File: src/rtl/snake_scan_feeder.sv
// Streams a frame out of the frame SRAM in the PE-array snake order.
// A two-entry skid FIFO absorbs the 1-cycle SRAM latency and consumer backpressure.
module snake_scan_feeder #(
  parameter int ROW     = 128,
  parameter int COL     = 128,
  parameter int CH      = 4,
  parameter int PEA_NUM = 32,
  parameter int ADDR_W  = 14
) (
  input  logic                 clk,
  input  logic                 rst,
  input  logic                 start,
  output logic                 mem_rd_en,
  output logic [ADDR_W-1:0]    mem_addr,
  input  logic [CH*8-1:0]      mem_rdata,
  output logic [PEA_NUM*8-1:0] data_out,
  output logic                 data_valid,
  input  logic                 data_ready,
  output logic                 busy,
  output logic                 done
);

  localparam int RW = $clog2(ROW + 1);
  localparam int CW = (COL > 1) ? $clog2(COL) : 1;
  localparam logic [CW-1:0]     COL_LAST = CW'(COL - 1);
  localparam logic [RW-1:0]     ROW_LAST = RW'(ROW - 1);
  localparam logic [ADDR_W-1:0] COL_A    = ADDR_W'(COL);

  typedef enum logic [1:0] {IDLE, PAIR, SNAKE, DRAIN} state_t;

  state_t              state, state_n;
  logic [RW-1:0]       row, row_n;
  logic [CW-1:0]       col, col_n;
  logic [ADDR_W-1:0]   base, base_n;
  logic                rd_pending;
  logic [CH*8-1:0]     fifo_q [2];
  logic                wr_ptr, rd_ptr;
  logic [1:0]          count;
  logic                push, pop, issue, issue_ok;
  logic [2:0]          occ;

  assign push       = rd_pending;
  assign data_valid = (count != 2'd0);
  assign pop        = data_valid && data_ready;
  // Occupancy after this cycle's pop, so a full-rate stream never bubbles.
  assign occ        = {1'b0, count} + {2'b0, rd_pending} - {2'b0, pop};
  assign issue_ok   = (occ < 3'd2);

  assign mem_rd_en  = issue;
  assign mem_addr   = base + ADDR_W'(col);
  assign busy       = (state != IDLE);

  always_comb begin
    data_out           = '0;
    data_out[CH*8-1:0] = fifo_q[rd_ptr];
  end

  always_comb begin
    state_n = state;
    row_n   = row;
    col_n   = col;
    base_n  = base;
    issue   = 1'b0;
    done    = 1'b0;
    case (state)
      IDLE: begin
        if (start) begin
          state_n = PAIR;
          row_n   = '0;
          col_n   = '0;
          base_n  = '0;
        end
      end
      PAIR: begin
        // base toggles between row 0 and row 1 within each column.
        if (issue_ok) begin
          issue = 1'b1;
          if (base == '0) begin
            base_n = COL_A;
          end else if (col == COL_LAST) begin
            base_n  = COL_A + COL_A;
            row_n   = RW'(2);
            col_n   = COL_LAST;
            state_n = (ROW > 2) ? SNAKE : DRAIN;
          end else begin
            base_n = '0;
            col_n  = col + CW'(1);
          end
        end
      end
      SNAKE: begin
        if (issue_ok) begin
          issue = 1'b1;
          if (!row[0]) begin
            if (col == '0) begin
              row_n  = row + RW'(1);
              base_n = base + COL_A;
            end else begin
              col_n = col - CW'(1);
            end
          end else if (col == COL_LAST) begin
            if (row == ROW_LAST) begin
              state_n = DRAIN;
            end else begin
              row_n  = row + RW'(1);
              base_n = base + COL_A;
            end
          end else begin
            col_n = col + CW'(1);
          end
        end
      end
      DRAIN: begin
        if (count == 2'd0 && !rd_pending) begin
          done    = 1'b1;
          state_n = IDLE;
        end
      end
      default: state_n = IDLE;
    endcase
  end

  always_ff @(posedge clk) begin
    if (rst) begin
      state <= IDLE;
      row   <= '0;
      col   <= '0;
      base  <= '0;
    end else begin
      state <= state_n;
      row   <= row_n;
      col   <= col_n;
      base  <= base_n;
    end
  end

  // Read data lands in the FIFO the cycle it returns; reset drops it.
  always_ff @(posedge clk) begin
    if (rst) begin
      rd_pending <= 1'b0;
      wr_ptr     <= 1'b0;
      rd_ptr     <= 1'b0;
      count      <= 2'd0;
      fifo_q[0]  <= '0;
      fifo_q[1]  <= '0;
    end else begin
      rd_pending <= issue;
      if (push) begin
        fifo_q[wr_ptr] <= mem_rdata;
        wr_ptr         <= ~wr_ptr;
      end
      if (pop) rd_ptr <= ~rd_ptr;
      case ({push, pop})
        2'b10:   count <= count + 2'd1;
        2'b01:   count <= count - 2'd1;
        default: count <= count;
      endcase
    end
  end

endmodule

File: config.mk
export PLATFORM = asap7
export DESIGN_NAME = snake_scan_feeder
export DESIGN_NICKNAME = d
export VERILOG_FILES = /design/src/rtl/snake_scan_feeder.sv
export SDC_FILE = /design/constraint.sdc
export NUM_CORES = 1
export LEC_CHECK = 0
export ABC_AREA = 1
export BUFFER_PORTS_ARGS = -buffer_cell BUFx3_ASAP7_75t_R
export CAP_MARGIN = 20
export CORE_MARGIN = 1
export CORE_UTILIZATION = 50
export CORNER = TC
export DETAILED_ROUTE_END_ITERATION = 10
export GPL_TIMING_DRIVEN = 0
export PLACE_DENSITY = 0.88
export SLEW_MARGIN = 20
export SYNTH_ARGS = -nofsm -noshare
export SYNTH_HDL_FRONTEND = slang
export SYNTH_SLANG_ARGS = --single-unit
File: constraint.sdc
# times in ps, capacitances in fF
create_clock -name clk -period 510 [get_ports clk]
set_input_delay 76.5 -clock clk [delete_from_list [all_inputs] [get_ports clk]]
set_output_delay 76.5 -clock clk [all_outputs]
set_load 10 [all_outputs]
==> out/qor.txt, run 1 <==
Status - completed
Largest net degree at the start of global routing - 17
Worst slew pin tran - 87.6 ps
Synthesized instance count - 814
Resize count post-CTS - 0
Hold EP - fifo_q[1][20]
Period utilization - 74.7%
Die X - 15.4 µm
Setup Skew - 4.74 ps
Adder-cell share of the synthesized area - 0%
Static leakage - 109 nW
Num ports - 310
CP max stage cell - DFFHQNx1
Worst-path fanout max - 7
Final net count - 1169
Peak supply drop - 3.20 mV
Hold crit path type - in -> reg
Max Cap Violations - 0
Starting Density - 50.7%
Final setup violation count - 0
Global-route wire length before repair - 2850 µm
Drt drc - 0
Critical Setup Path Class - reg -> out
Storage cell area - 27.4 µm²
H-tree level count - 3
Busiest grt layer - M3
Antenna-violating nets left - 0
Critical path cell sequence - INVx2 > NOR2x2 > INVx3 > NAND2x2 > OAI21x1 > INVx1 > BUFx3
Fin. max-slew vios - 0
Row cnt - 49
Critical path arrival - 304 ps
FF-to-FF Start - col[0]
Grt M2 use - 17.5%
Fin crit period - 381 ps
GRT overflow - 0
Unrepaired setup endpoints after global routing - false
Core region area - 176 µm²
Slew margin rel. - 72.6%
Hold path startpoint - mem_rdata[20]
Type of origin of the critical path - flop
Postcts setup bufs - 0
XOR/XNOR Fraction of Synth Area - 1.26%
Average cell area after synthesis - 0.109 µm²
Ys Warns - 1
WP buf/inv - 4
CTS tree - built
Share of cells above drive strength 1 - 37.3%
Die Span Y - 15.4 µm
Setup TNS - 0 ps
Max Clk Rate - 2620 MHz
FILL cells - 970
Critical path required time - 434 ps
Dpl ws - 186 ps
Final WL - 1860 µm
Delay-heaviest family, CP - buffers and inverters
Worst path max stage delay - 83 ps
Worst-case clock buffer depth - 2
GRT Util Overall - 9.31%
Worst r2r path cells - 8
Power Density - 10700 nW/µm²
Reg2reg setup slack - 185 ps
Insertion delay to the later sink of the worst-skew pair - 67 ps
Wire per inst - 1.50 µm
Iter 0 DRT Violations - 143
Number of global-route vias before repair - 6426
Final worst slack - 129 ps
CTS sink count - 94
HPWL after DPL - 1530 µm
Clock tree root driver cell - BUFx4
Setup crit end kind - output port
Gpl congestion - 0.565
Yosys cell types - 37
Area Overhead vs Synth - 25.1%
Post-Syn Area - 89.1 µm²
Multi-input combinational cell area - 37.1 µm²
DR vias - 6940
Simple-Gate Fraction of Synth Area - 18.2%
Worst Hold Depth - 2
Via-to-Cell Ratio - 5.61
Die area - 236 µm²
Input/output buffers - 85
Final Hold Violating Endpoints - 0
Register area share after synthesis - 30.8%
Cts hold-fix bufs - 0
Synthesis-stage register bit count - 94
Compound-gate portion of the synthesized area - 22.2%
Reg-to-Reg End - base[9]
Clk slew on worst S/H paths - 30 ps
DRT Pass-1 Iters - 4
CTS Buf Count - 9
M3 Use GR - 19.6%
Antenna cells - 0
Worst hold-check slack - 28.2 ps
M4 usage - 3.20%
Largest family of logic cells by synthesized area - buffers and inverters
cell usage in the layout (no fill, tap or decap), types with 2 or more instances in the layout:
| cell type | count |
|---|---|
| NAND2x1 | 31 |
| NOR2x2 | 10 |
| AND4x1 | 3 |
| OAI21x1 | 30 |
| DFFHQNx1 | 94 |
| AND2x4 | 3 |
| NAND2x2 | 5 |
| XOR2x2 | 7 |
| OR3x1 | 8 |
| INVx2 | 5 |
| OA21x2 | 10 |
| BUFx4 | 9 |
| BUFx6f | 5 |
| INVx3 | 4 |
| NOR3x1 | 3 |
| TIELOx1 | 224 |
| NAND3x1 | 3 |
| BUFx3 | 86 |
| AOI21x1 | 23 |
| AND2x2 | 9 |
| NAND3x2 | 3 |
| AO32x1 | 65 |
| INVx1 | 104 |
| INVx6 | 2 |
| NOR2x1 | 67 |
| AO21x1 | 49 |
| AND3x2 | 2 |
| BUFx2 | 253 |
| AND3x1 | 8 |
where the power goes:
group	total (W)	leakage [nW]	internal (W)	switching, W
sequential	0.000317	20.7	0.000284	0.0000326
combinational	0.000728	86.0	0.000221	0.000506
clock	0.000148	2.72	0.0000680	0.0000796
total	0.00119	109	0.000573	0.000618
area by class of cell:
cell class / count / area share [%]
plain buffers: 260 / 17.4
clock buffers: 12 / 1.50
clock inverters: 4 / 0.549
inverters: 113 / 4.66
multi-input cells: 346 / 33.3
flip-flops and latches: 94 / 24.6
well taps: 98 / 2.56
tie cells: 224 / 8.79
repair buffers: 85 / 6.67
kinds of logic after synthesis:
logic type / count (synthesis)
buffers and inverters: 373
AO/OA/AOI/OAI: 181
AND/OR/NAND/NOR: 158
flip-flops: 94
XOR/XNOR: 7
other: 1
stage by stage:
step / std cells / power (W) / utilization (%) / cell area [µm²]
6_report: 1236 / 0.00119 / 63.4 / 111
3_5_place_dp: 1220 / 0.00105 / 62.1 / 109
5_1_grt: 1236 / 0.00123 / 63.4 / 111
3_3_place_gp: 1220 / 0.00105 / 62.1 / 109
4_1_cts: 1236 / 0.00119 / 63.4 / 111
2_1_floorplan: 1037 / 0.000953 / - / 98.9
sequential cells by signal (all words and copies together) (netlist names), named ones only:
signal,cells
fifo_q,64
row,8
base,7
col,7
count,2
state,2
push,1
rd_ptr,1
wr_ptr,1
synth_stat cells:
master    instances  area, µm²
AO32x1           65       7.58
OA31x2            1      0.219
INVx6             1      0.117
NAND3x2           3      0.875
AND3x1            8      0.700
NAND2x1          31       2.71
NOR2x2           10       1.46
OR2x2             1     0.0875
NOR3x2            1      0.292
TIELOx1           1     0.0437
INVx1           104       4.55
NAND2x2           5      0.729
OAI21x1          30       3.50
AND2x2            9      0.787
AO221x1           1      0.146
NOR2x1           67       5.86
BUFx6f            5      0.729
AOI21x1          23       2.68
AO21x1           49       4.29
BUFx3             1     0.0875
AOI211x1          1      0.175
OR3x1             8      0.700
OA21x2           10       1.02
INVx2             5      0.292
NAND3x1           3      0.481
INVx3             2      0.146
OA22x2            1      0.146
AND4x2            1      0.117
AND4x1            3      0.306
NOR3x1            3      0.481
XOR2x2            7       1.12
AND2x4            3      0.437
INVx4             1     0.0875
BUFx2           253       18.4
DFFHQNx1         94       27.4
AND3x2            2      0.204
BUFx5             1      0.117
routing by layer:
| metal | wire, µm | vias to the layer above |
|---|---|---|
| M1 | - | 2833 |
| M2 | 537 | 3337 |
| M3 | 887 | 546 |
| M4 | 253 | 224 |
| M5 | 176 | 0 |
| M6 | 0 | 0 |
| M7 | 0 | - |
worst max-delay path by stage:
stage | cells after the start | startpoint | to
2_1_floorplan | 9 | state[0] | col[5]
4_1_cts | 7 | state[0] | mem_rd_en
3_5_place_dp | 9 | col[0] | col[5]
5_1_grt | 7 | state[0] | mem_rd_en
3_3_place_gp | 9 | col[0] | col[5]
6_report | 7 | state[0] | mem_rd_en
Power figures use the tool's default switching activity.
==> inputs of run 2 (changes only) <==
--- a/config.mk
+++ b/config.mk
@@ -9,11 +9,11 @@
 export BUFFER_PORTS_ARGS = -buffer_cell BUFx3_ASAP7_75t_R
 export CAP_MARGIN = 20
 export CORE_MARGIN = 1
-export CORE_UTILIZATION = 50
+export CORE_UTILIZATION = 45
 export CORNER = TC
 export DETAILED_ROUTE_END_ITERATION = 10
 export GPL_TIMING_DRIVEN = 0
-export PLACE_DENSITY = 0.88
+export PLACE_DENSITY = 0.84
 export SLEW_MARGIN = 20
 export SYNTH_ARGS = -nofsm -noshare
 export SYNTH_HDL_FRONTEND = slang
==> constraint.sdc (replaced) <==
# times in ps, capacitances in fF
create_clock -name clk -period 310 [get_ports clk]
set_input_delay 46.5 -clock clk [delete_from_list [all_inputs] [get_ports clk]]
set_output_delay 46.5 -clock clk [all_outputs]
set_load 10 [all_outputs]
==> out/qor.txt, run 2 (same netlist as run 1, synthesis figures left out) <==
Row cnt - 51 (+4.1%)
H-tree level count - 3 (unchanged)
Storage cell area - 27.5 µm² (+0.27%)
Peak supply drop - 5.20 mV (+63%)
Unrepaired setup endpoints after global routing - true
Largest Register - fifo_q
Input/output buffers - 85 (unchanged)
Starting Density - 46.1% (-4.6 points)
Commonest non-fill, non-tap cell in the layout - BUFx2
Drt drc - 0 (unchanged)
GRT overflow - 0 (unchanged)
Final net count - 1246 (+6.6%)
DR vias - 7220 (+4.0%)
Period utilization - 102%
Worst-path fanout max - 8 (+1)
Area Overhead vs Synth - 34.8%
Setup Skew - 5.53 ps (+0.797 ps)
Setup crit end kind - flop
Power Density - 18100 nW/µm² (+69%)
Grt M2 use - 17.4% (-0.16 points)
Gpl congestion - 0.563 (-0.34%)
CTS tree - built
Insertion delay to the later sink of the worst-skew pair - 68 ps (about the same)
Num ports - 310 (unchanged)
Worst-case clock buffer depth - 2 (unchanged)
Fin crit period - 317 ps
Die X - 16.1 µm (+4.7%)
Number of global-route vias before repair - 6747 (+5.0%)
Max Cap Violations - 0 (unchanged)
Clock tree root driver cell - BUFx4
CTS sink count - 94 (unchanged)
Final worst slack - -7.27 ps (-136 ps)
Worst r2r path cells - 13 (+5)
Die Span Y - 16.1 µm (+4.7%)
FILL cells - 961 (-0.93%)
Failing checks - negative setup slack
Core region area - 193 µm² (+10%)
Global-route wire length before repair - 3040 µm (+6.7%)
Largest net degree at the start of global routing - 19 (+2)
Busiest grt layer - M3
Largest register FFs - 64 (unchanged)
Hold crit path type - in -> reg
Iter 0 DRT Violations - 182 (+27%)
Critical path arrival - 370 ps (+65 ps)
Critical path required time - 363 ps (-71 ps)
Final core occ - 62.2% (-1.3 points)
Worst Hold Depth - 3 (+1)
Fin. max-slew vios - 0 (unchanged)
Critical Setup Path Class - reg -> reg
Share of cells above drive strength 1 - 42.1% (+4.9 points)
M4 usage - 3.34% (+0.14 points)
Final setup violation count - 3 (+3)
Antenna-violating nets left - 0 (unchanged)
M3 Use GR - 18.8% (-0.78 points)
Final Hold Violating Endpoints - 0 (unchanged)
Dpl ws - -17.8 ps (-203 ps)
Type of origin of the critical path - flop
Worst slew pin tran - 76.0 ps (-11.6 ps)
Status - finished, violations left
Static leakage - 122 nW (+12%)
CTS Buf Count - 9 (unchanged)
Clk slew on worst S/H paths - 33 ps (+3 ps)
Via-to-Cell Ratio - 5.48 (-2.4%)
Biggest regs - fifo_q: 64 flops, row: 8 flops
Slew margin rel. - 76.2% (+3.6 points)
GRT Util Overall - 8.88% (-0.44 points)
Antenna cells - 0 (unchanged)
HPWL after DPL - 1540 µm (+0.53%)
Most frequent cells in the layout - BUFx2 (280), TIELOx1 (224), BUFx3 (122)
Max Clk Rate - 3150 MHz
Multi-input combinational cell area - 37.6 µm² (+1.3%)
DRT Pass-1 Iters - 4 (unchanged)
Wire per inst - 1.50 µm (+0.27%)
Die area - 258 µm² (+9.6%)
Final WL - 1980 µm (+6.8%)
## run 2: cell types whose count changed in the layout (fill, tap and decap cells not counted), moves of 5 or more
cell | previous run | this run
BUFx2 | 253 | 280
BUFx3 | 86 | 122
BUFx6f | 5 | 18
DFFHQNx1 | 94 | 89
DFFHQNx2 | 0 | 5
## run 2: power by group
| part | switching, W | total (W) | internal (W) |
|---|---|---|---|
| combinational | 0.000894 | 0.00141 | 0.000512 |
| clock | 0.000140 | 0.000251 | 0.000111 |
| sequential | 0.0000479 | 0.000518 | 0.000470 |
## run 2: cell type report
| cell class | count | share of cell area (%) |
|---|---|---|
| multi-input cells | 346 | 31.3 |
| repair buffers | 162 | 11.9 |
| clock buffers | 11 | 1.30 |
| tie cells | 224 | 8.15 |
| flip-flops and latches | 94 | 22.9 |
| clock inverters | 5 | 1.16 |
| well taps | 102 | 2.47 |
| plain buffers | 260 | 16.5 |
| inverters | 113 | 4.39 |
## run 2: metal layers
layer	share of wire, %	up-vias	wire length, µm
M2	31	3458	619
M7	0	-	0
M4	11	213	220
M3	50	564	992
M5	7.5	0	149
M6	0	0	0
M1	-	2985	-
## run 2: per-stage QoR
step	instance area (µm²)	power, W	std cells	setup TNS, ps	hold WS (ps)
floorplan	98.9	0.00157	1037	0	56.9
global placement	109	0.00173	1224	-215	62.4
detailed placement	109	0.00173	1224	-230	63.0
CTS	116	0.00203	1285	-31.7	11.9
global route	120	0.00224	1317	-72.2	8.28
finish	120	0.00218	1317	-14.4	13.3
## run 2: timing repair
action                                 in CTS  in global routing
setup buffers                              13                 30
gates cloned                                0                  2
setup endpoints to repair                  49                 43
hold buffers                               32                  0
endpoints found under the hold margin      64                  0
pin swaps                                   7                 19
resized for setup                          19                 20
## run 2: final timing paths
kind,from,to,slack (ps)
max,state[1],base[13],-7
min,mem_rdata[30],fifo_q[0][30],13
max reg2reg,state[1],base[13],-7
min reg2reg,fifo_q[0][29],fifo_q[0][29],62
## run 2: worst max-delay path, stage by stage (launching register included)
cell and delay (ps):
DFFHQNx2 67, BUFx6f 21, INVx4 8, NOR2x2 14, INVx4 12, NAND2x2 15, OAI21x1 15, BUFx3 23
OAI21x1 11, INVx1 16, AOI21x1 42, BUFx3 32, NAND3x1 10, AOI21x1 12
==> inputs of run 3 (changes only) <==
--- a/config.mk
+++ b/config.mk
@@ -18,3 +18,4 @@
 export SYNTH_ARGS = -nofsm -noshare
 export SYNTH_HDL_FRONTEND = slang
 export SYNTH_SLANG_ARGS = --single-unit
+export TNS_END_PERCENT = 50
==> out/qor.txt, run 3 (same netlist as run 1, synthesis figures left out) <==
Flop pwr share - 24.0% (+0.2 points)
Clk slew on worst S/H paths - 33 ps (about the same)
Setup crit end kind - flop
Share of cells above drive strength 1 - 42.0% (-0.11 points)
Critical path required time - 363 ps (about the same)
Worst slew pin tran - 76.0 ps (+0.0148 ps)
Worst-path fanout max - 8 (unchanged)
HPWL after DPL - 1540 µm (unchanged)
DR vias - 7199 (-0.29%)
Status - finished, violations left
GRT Util Overall - 8.87% (-0.011 points)
Drt drc - 0 (unchanged)
Antenna-violating nets left - 0 (unchanged)
Wire per inst - 1.50 µm (about the same)
Iter 0 DRT Violations - 148 (-19%)
Global-route wire length before repair - 3040 µm (about the same)
M2 WL - 626 µm (+1.1%)
Final Hold Violating Endpoints - 0 (unchanged)
Die area - 258 µm² (unchanged)
Biggest regs - fifo_q: 64 flops, row: 8 flops
Row cnt - 51 (unchanged)
Switch share - 50.0% (+0.21 points)
Fin. max-slew vios - 0 (unchanged)
DRT Pass-1 Iters - 3 (-1)
Input/output buffers - 85 (unchanged)
Final net count - 1242 (-0.32%)
Insertion delay to the later sink of the worst-skew pair - 68 ps (about the same)
Die X - 16.1 µm (unchanged)
Largest net degree at the start of global routing - 19 (unchanged)
Crit. Startpoint - state[0]
Setup Skew - 5.73 ps (+0.200 ps)
Number of global-route vias before repair - 6738 (-0.13%)
Slew margin rel. - 76.2% (about the same)
Final worst slack - -8.70 ps (-1.43 ps)
Max Cap Violations - 0 (unchanged)
M4 Wirelength - 211 µm (-4.1%)
Starting Density - 46.1% (unchanged)
Antenna cells - 0 (unchanged)
Worst-case clock buffer depth - 2 (unchanged)
Commonest non-fill, non-tap cell in the layout - BUFx2
Die Span Y - 16.1 µm (unchanged)
Gpl congestion - 0.563 (unchanged)
Largest Register - fifo_q
Hold crit path type - in -> reg
Fin cells - 1313 (-0.30%)
Most frequent cells in the layout - BUFx2 (279), TIELOx1 (224), BUFx3 (120)
Final setup violation count - 3 (unchanged)
Logic pwr share - 64.4% (-0.3 points)
Worst r2r path cells - 13 (unchanged)
Clock power share - 11.6% (about the same)
Switch Pwr - 0.00108 W (-0.17%)
Fin crit period - 319 ps (+1.43 ps)
Placed insts - 1224 (unchanged)
Power Density - 18000 nW/µm² (-0.28%)
Largest register FFs - 64 (unchanged)
Internal Power - 0.00108 W (-1.0%)
Final WL - 1980 µm (-0.30%)
CTS tree - built
M3 routed WL - 988 µm (-0.40%)
Setup crit end - base[13]
Dpl ws - -17.8 ps (unchanged)
Reg-to-Reg End - base[13]
Peak supply drop - 4.97 mV (-4.5%)
Unrepaired setup endpoints after global routing - true
FF-to-FF Start - state[0]
Clock tree root driver cell - BUFx4
H-tree level count - 3 (unchanged)
Num ports - 310 (unchanged)
Type of origin of the critical path - flop
Reg2reg setup slack - -9 ps (about the same)
Core region area - 193 µm² (unchanged)
Critical path arrival - 371 ps (+2 ps)
Max Clk Rate - 3140 MHz (-0.45%)
Via-to-Cell Ratio - 5.48 (about the same)
Static leakage - 122 nW (-0.65%)
CTS sink count - 94 (unchanged)
CTS Buf Count - 9 (unchanged)
Area Overhead vs Synth - 34.4%
Period utilization - 103% (+0.46 points)
Failing checks - negative setup slack
Critical Setup Path Class - reg -> reg
GRT overflow - 0 (unchanged)
Worst hold-check slack - 13.1 ps (-0.221 ps)
-- run 3: cell count changes in the layout (fill, tap and decap cells not counted), sizes merged --
cell / before / now
BUF: 433 / 429
-- run 3: cell type report --
| cell class | count | area [µm²] |
|---|---|---|
| Tap cell | 102 | 2.97 |
| Inverter | 113 | 5.26 |
| Fill cell | 966 | 73.5 |
| Multi-Input combinational cell | 346 | 37.7 |
| Clock inverter | 5 | 1.40 |
| Buffer | 260 | 19.8 |
| Timing Repair Buffer | 158 | 13.9 |
| Clock buffer | 11 | 1.56 |
| Tie cell | 224 | 9.80 |
| Sequential cell | 94 | 27.5 |
-- run 3: how the worst min path moves through the flow --
stage               cells after the start  slack, ps          start            end
floorplan                               1         57  mem_rdata[10]  fifo_q[0][10]
global placement                        2         62   fifo_q[0][5]   fifo_q[0][5]
detailed placement                      2         63   fifo_q[0][9]   fifo_q[0][9]
CTS                                     3         12  mem_rdata[29]  fifo_q[0][29]
global route                            3          8  mem_rdata[23]  fifo_q[0][23]
finish                                  3         13  mem_rdata[30]  fifo_q[0][30]
-- run 3: critical path, cell delays in order, from the launching register on --
cell and delay (ps):
DFFHQNx2 65, BUFx6f 23, INVx3 9, NOR2x2 15
INVx4 10, NAND2x2 15, OAI21x1 15, BUFx3 23
OAI21x1 12, INVx1 16, AOI21x1 42, BUFx3 32
NAND3x1 10, AOI21x1 13
-- run 3: power by group through the flow --
stage / combinational [W] / sequential, W / clock [W]
after floorplan: 0.00104 / 0.000534 / 0
after global placement: 0.00119 / 0.000539 / 0
after detailed placement: 0.00119 / 0.000540 / 0
after CTS: 0.00126 / 0.000517 / 0.000254
after global routing: 0.00144 / 0.000523 / 0.000267
final: 0.00139 / 0.000519 / 0.000251
-- run 3: per-stage QoR --
stage | utilization [%] | instance area (µm²) | setup TNS (ps) | total power [W]
finish | 62.0 | 120 | -17.8 | 0.00216
global route | 62.0 | 120 | -87.3 | 0.00223
CTS | 60.2 | 116 | -32.9 | 0.00203
detailed placement | 56.6 | 109 | -230 | 0.00173
global placement | 56.6 | 109 | -215 | 0.00173
floorplan | - | 98.9 | 0 | 0.00157
-- run 3: metal layers --
metal | vias up | part of all wire [%] | GRT usage (%)
M1 | 2977 | - | -
M2 | 3466 | 32 | 17.4
M3 | 541 | 50 | 18.8
M4 | 215 | 11 | 3.34
M5 | 0 | 7.5 | 3.64
M6 | 0 | 0 | 0
M7 | - | 0 | 0
-- run 3: timing repair --
action,CTS,global route
resized for setup,19,19
pin swaps,6,21
hold buffers,32,0
gates cloned,0,2
setup endpoints to repair,49,43
endpoints found under the hold margin,64,0
setup buffers,12,27
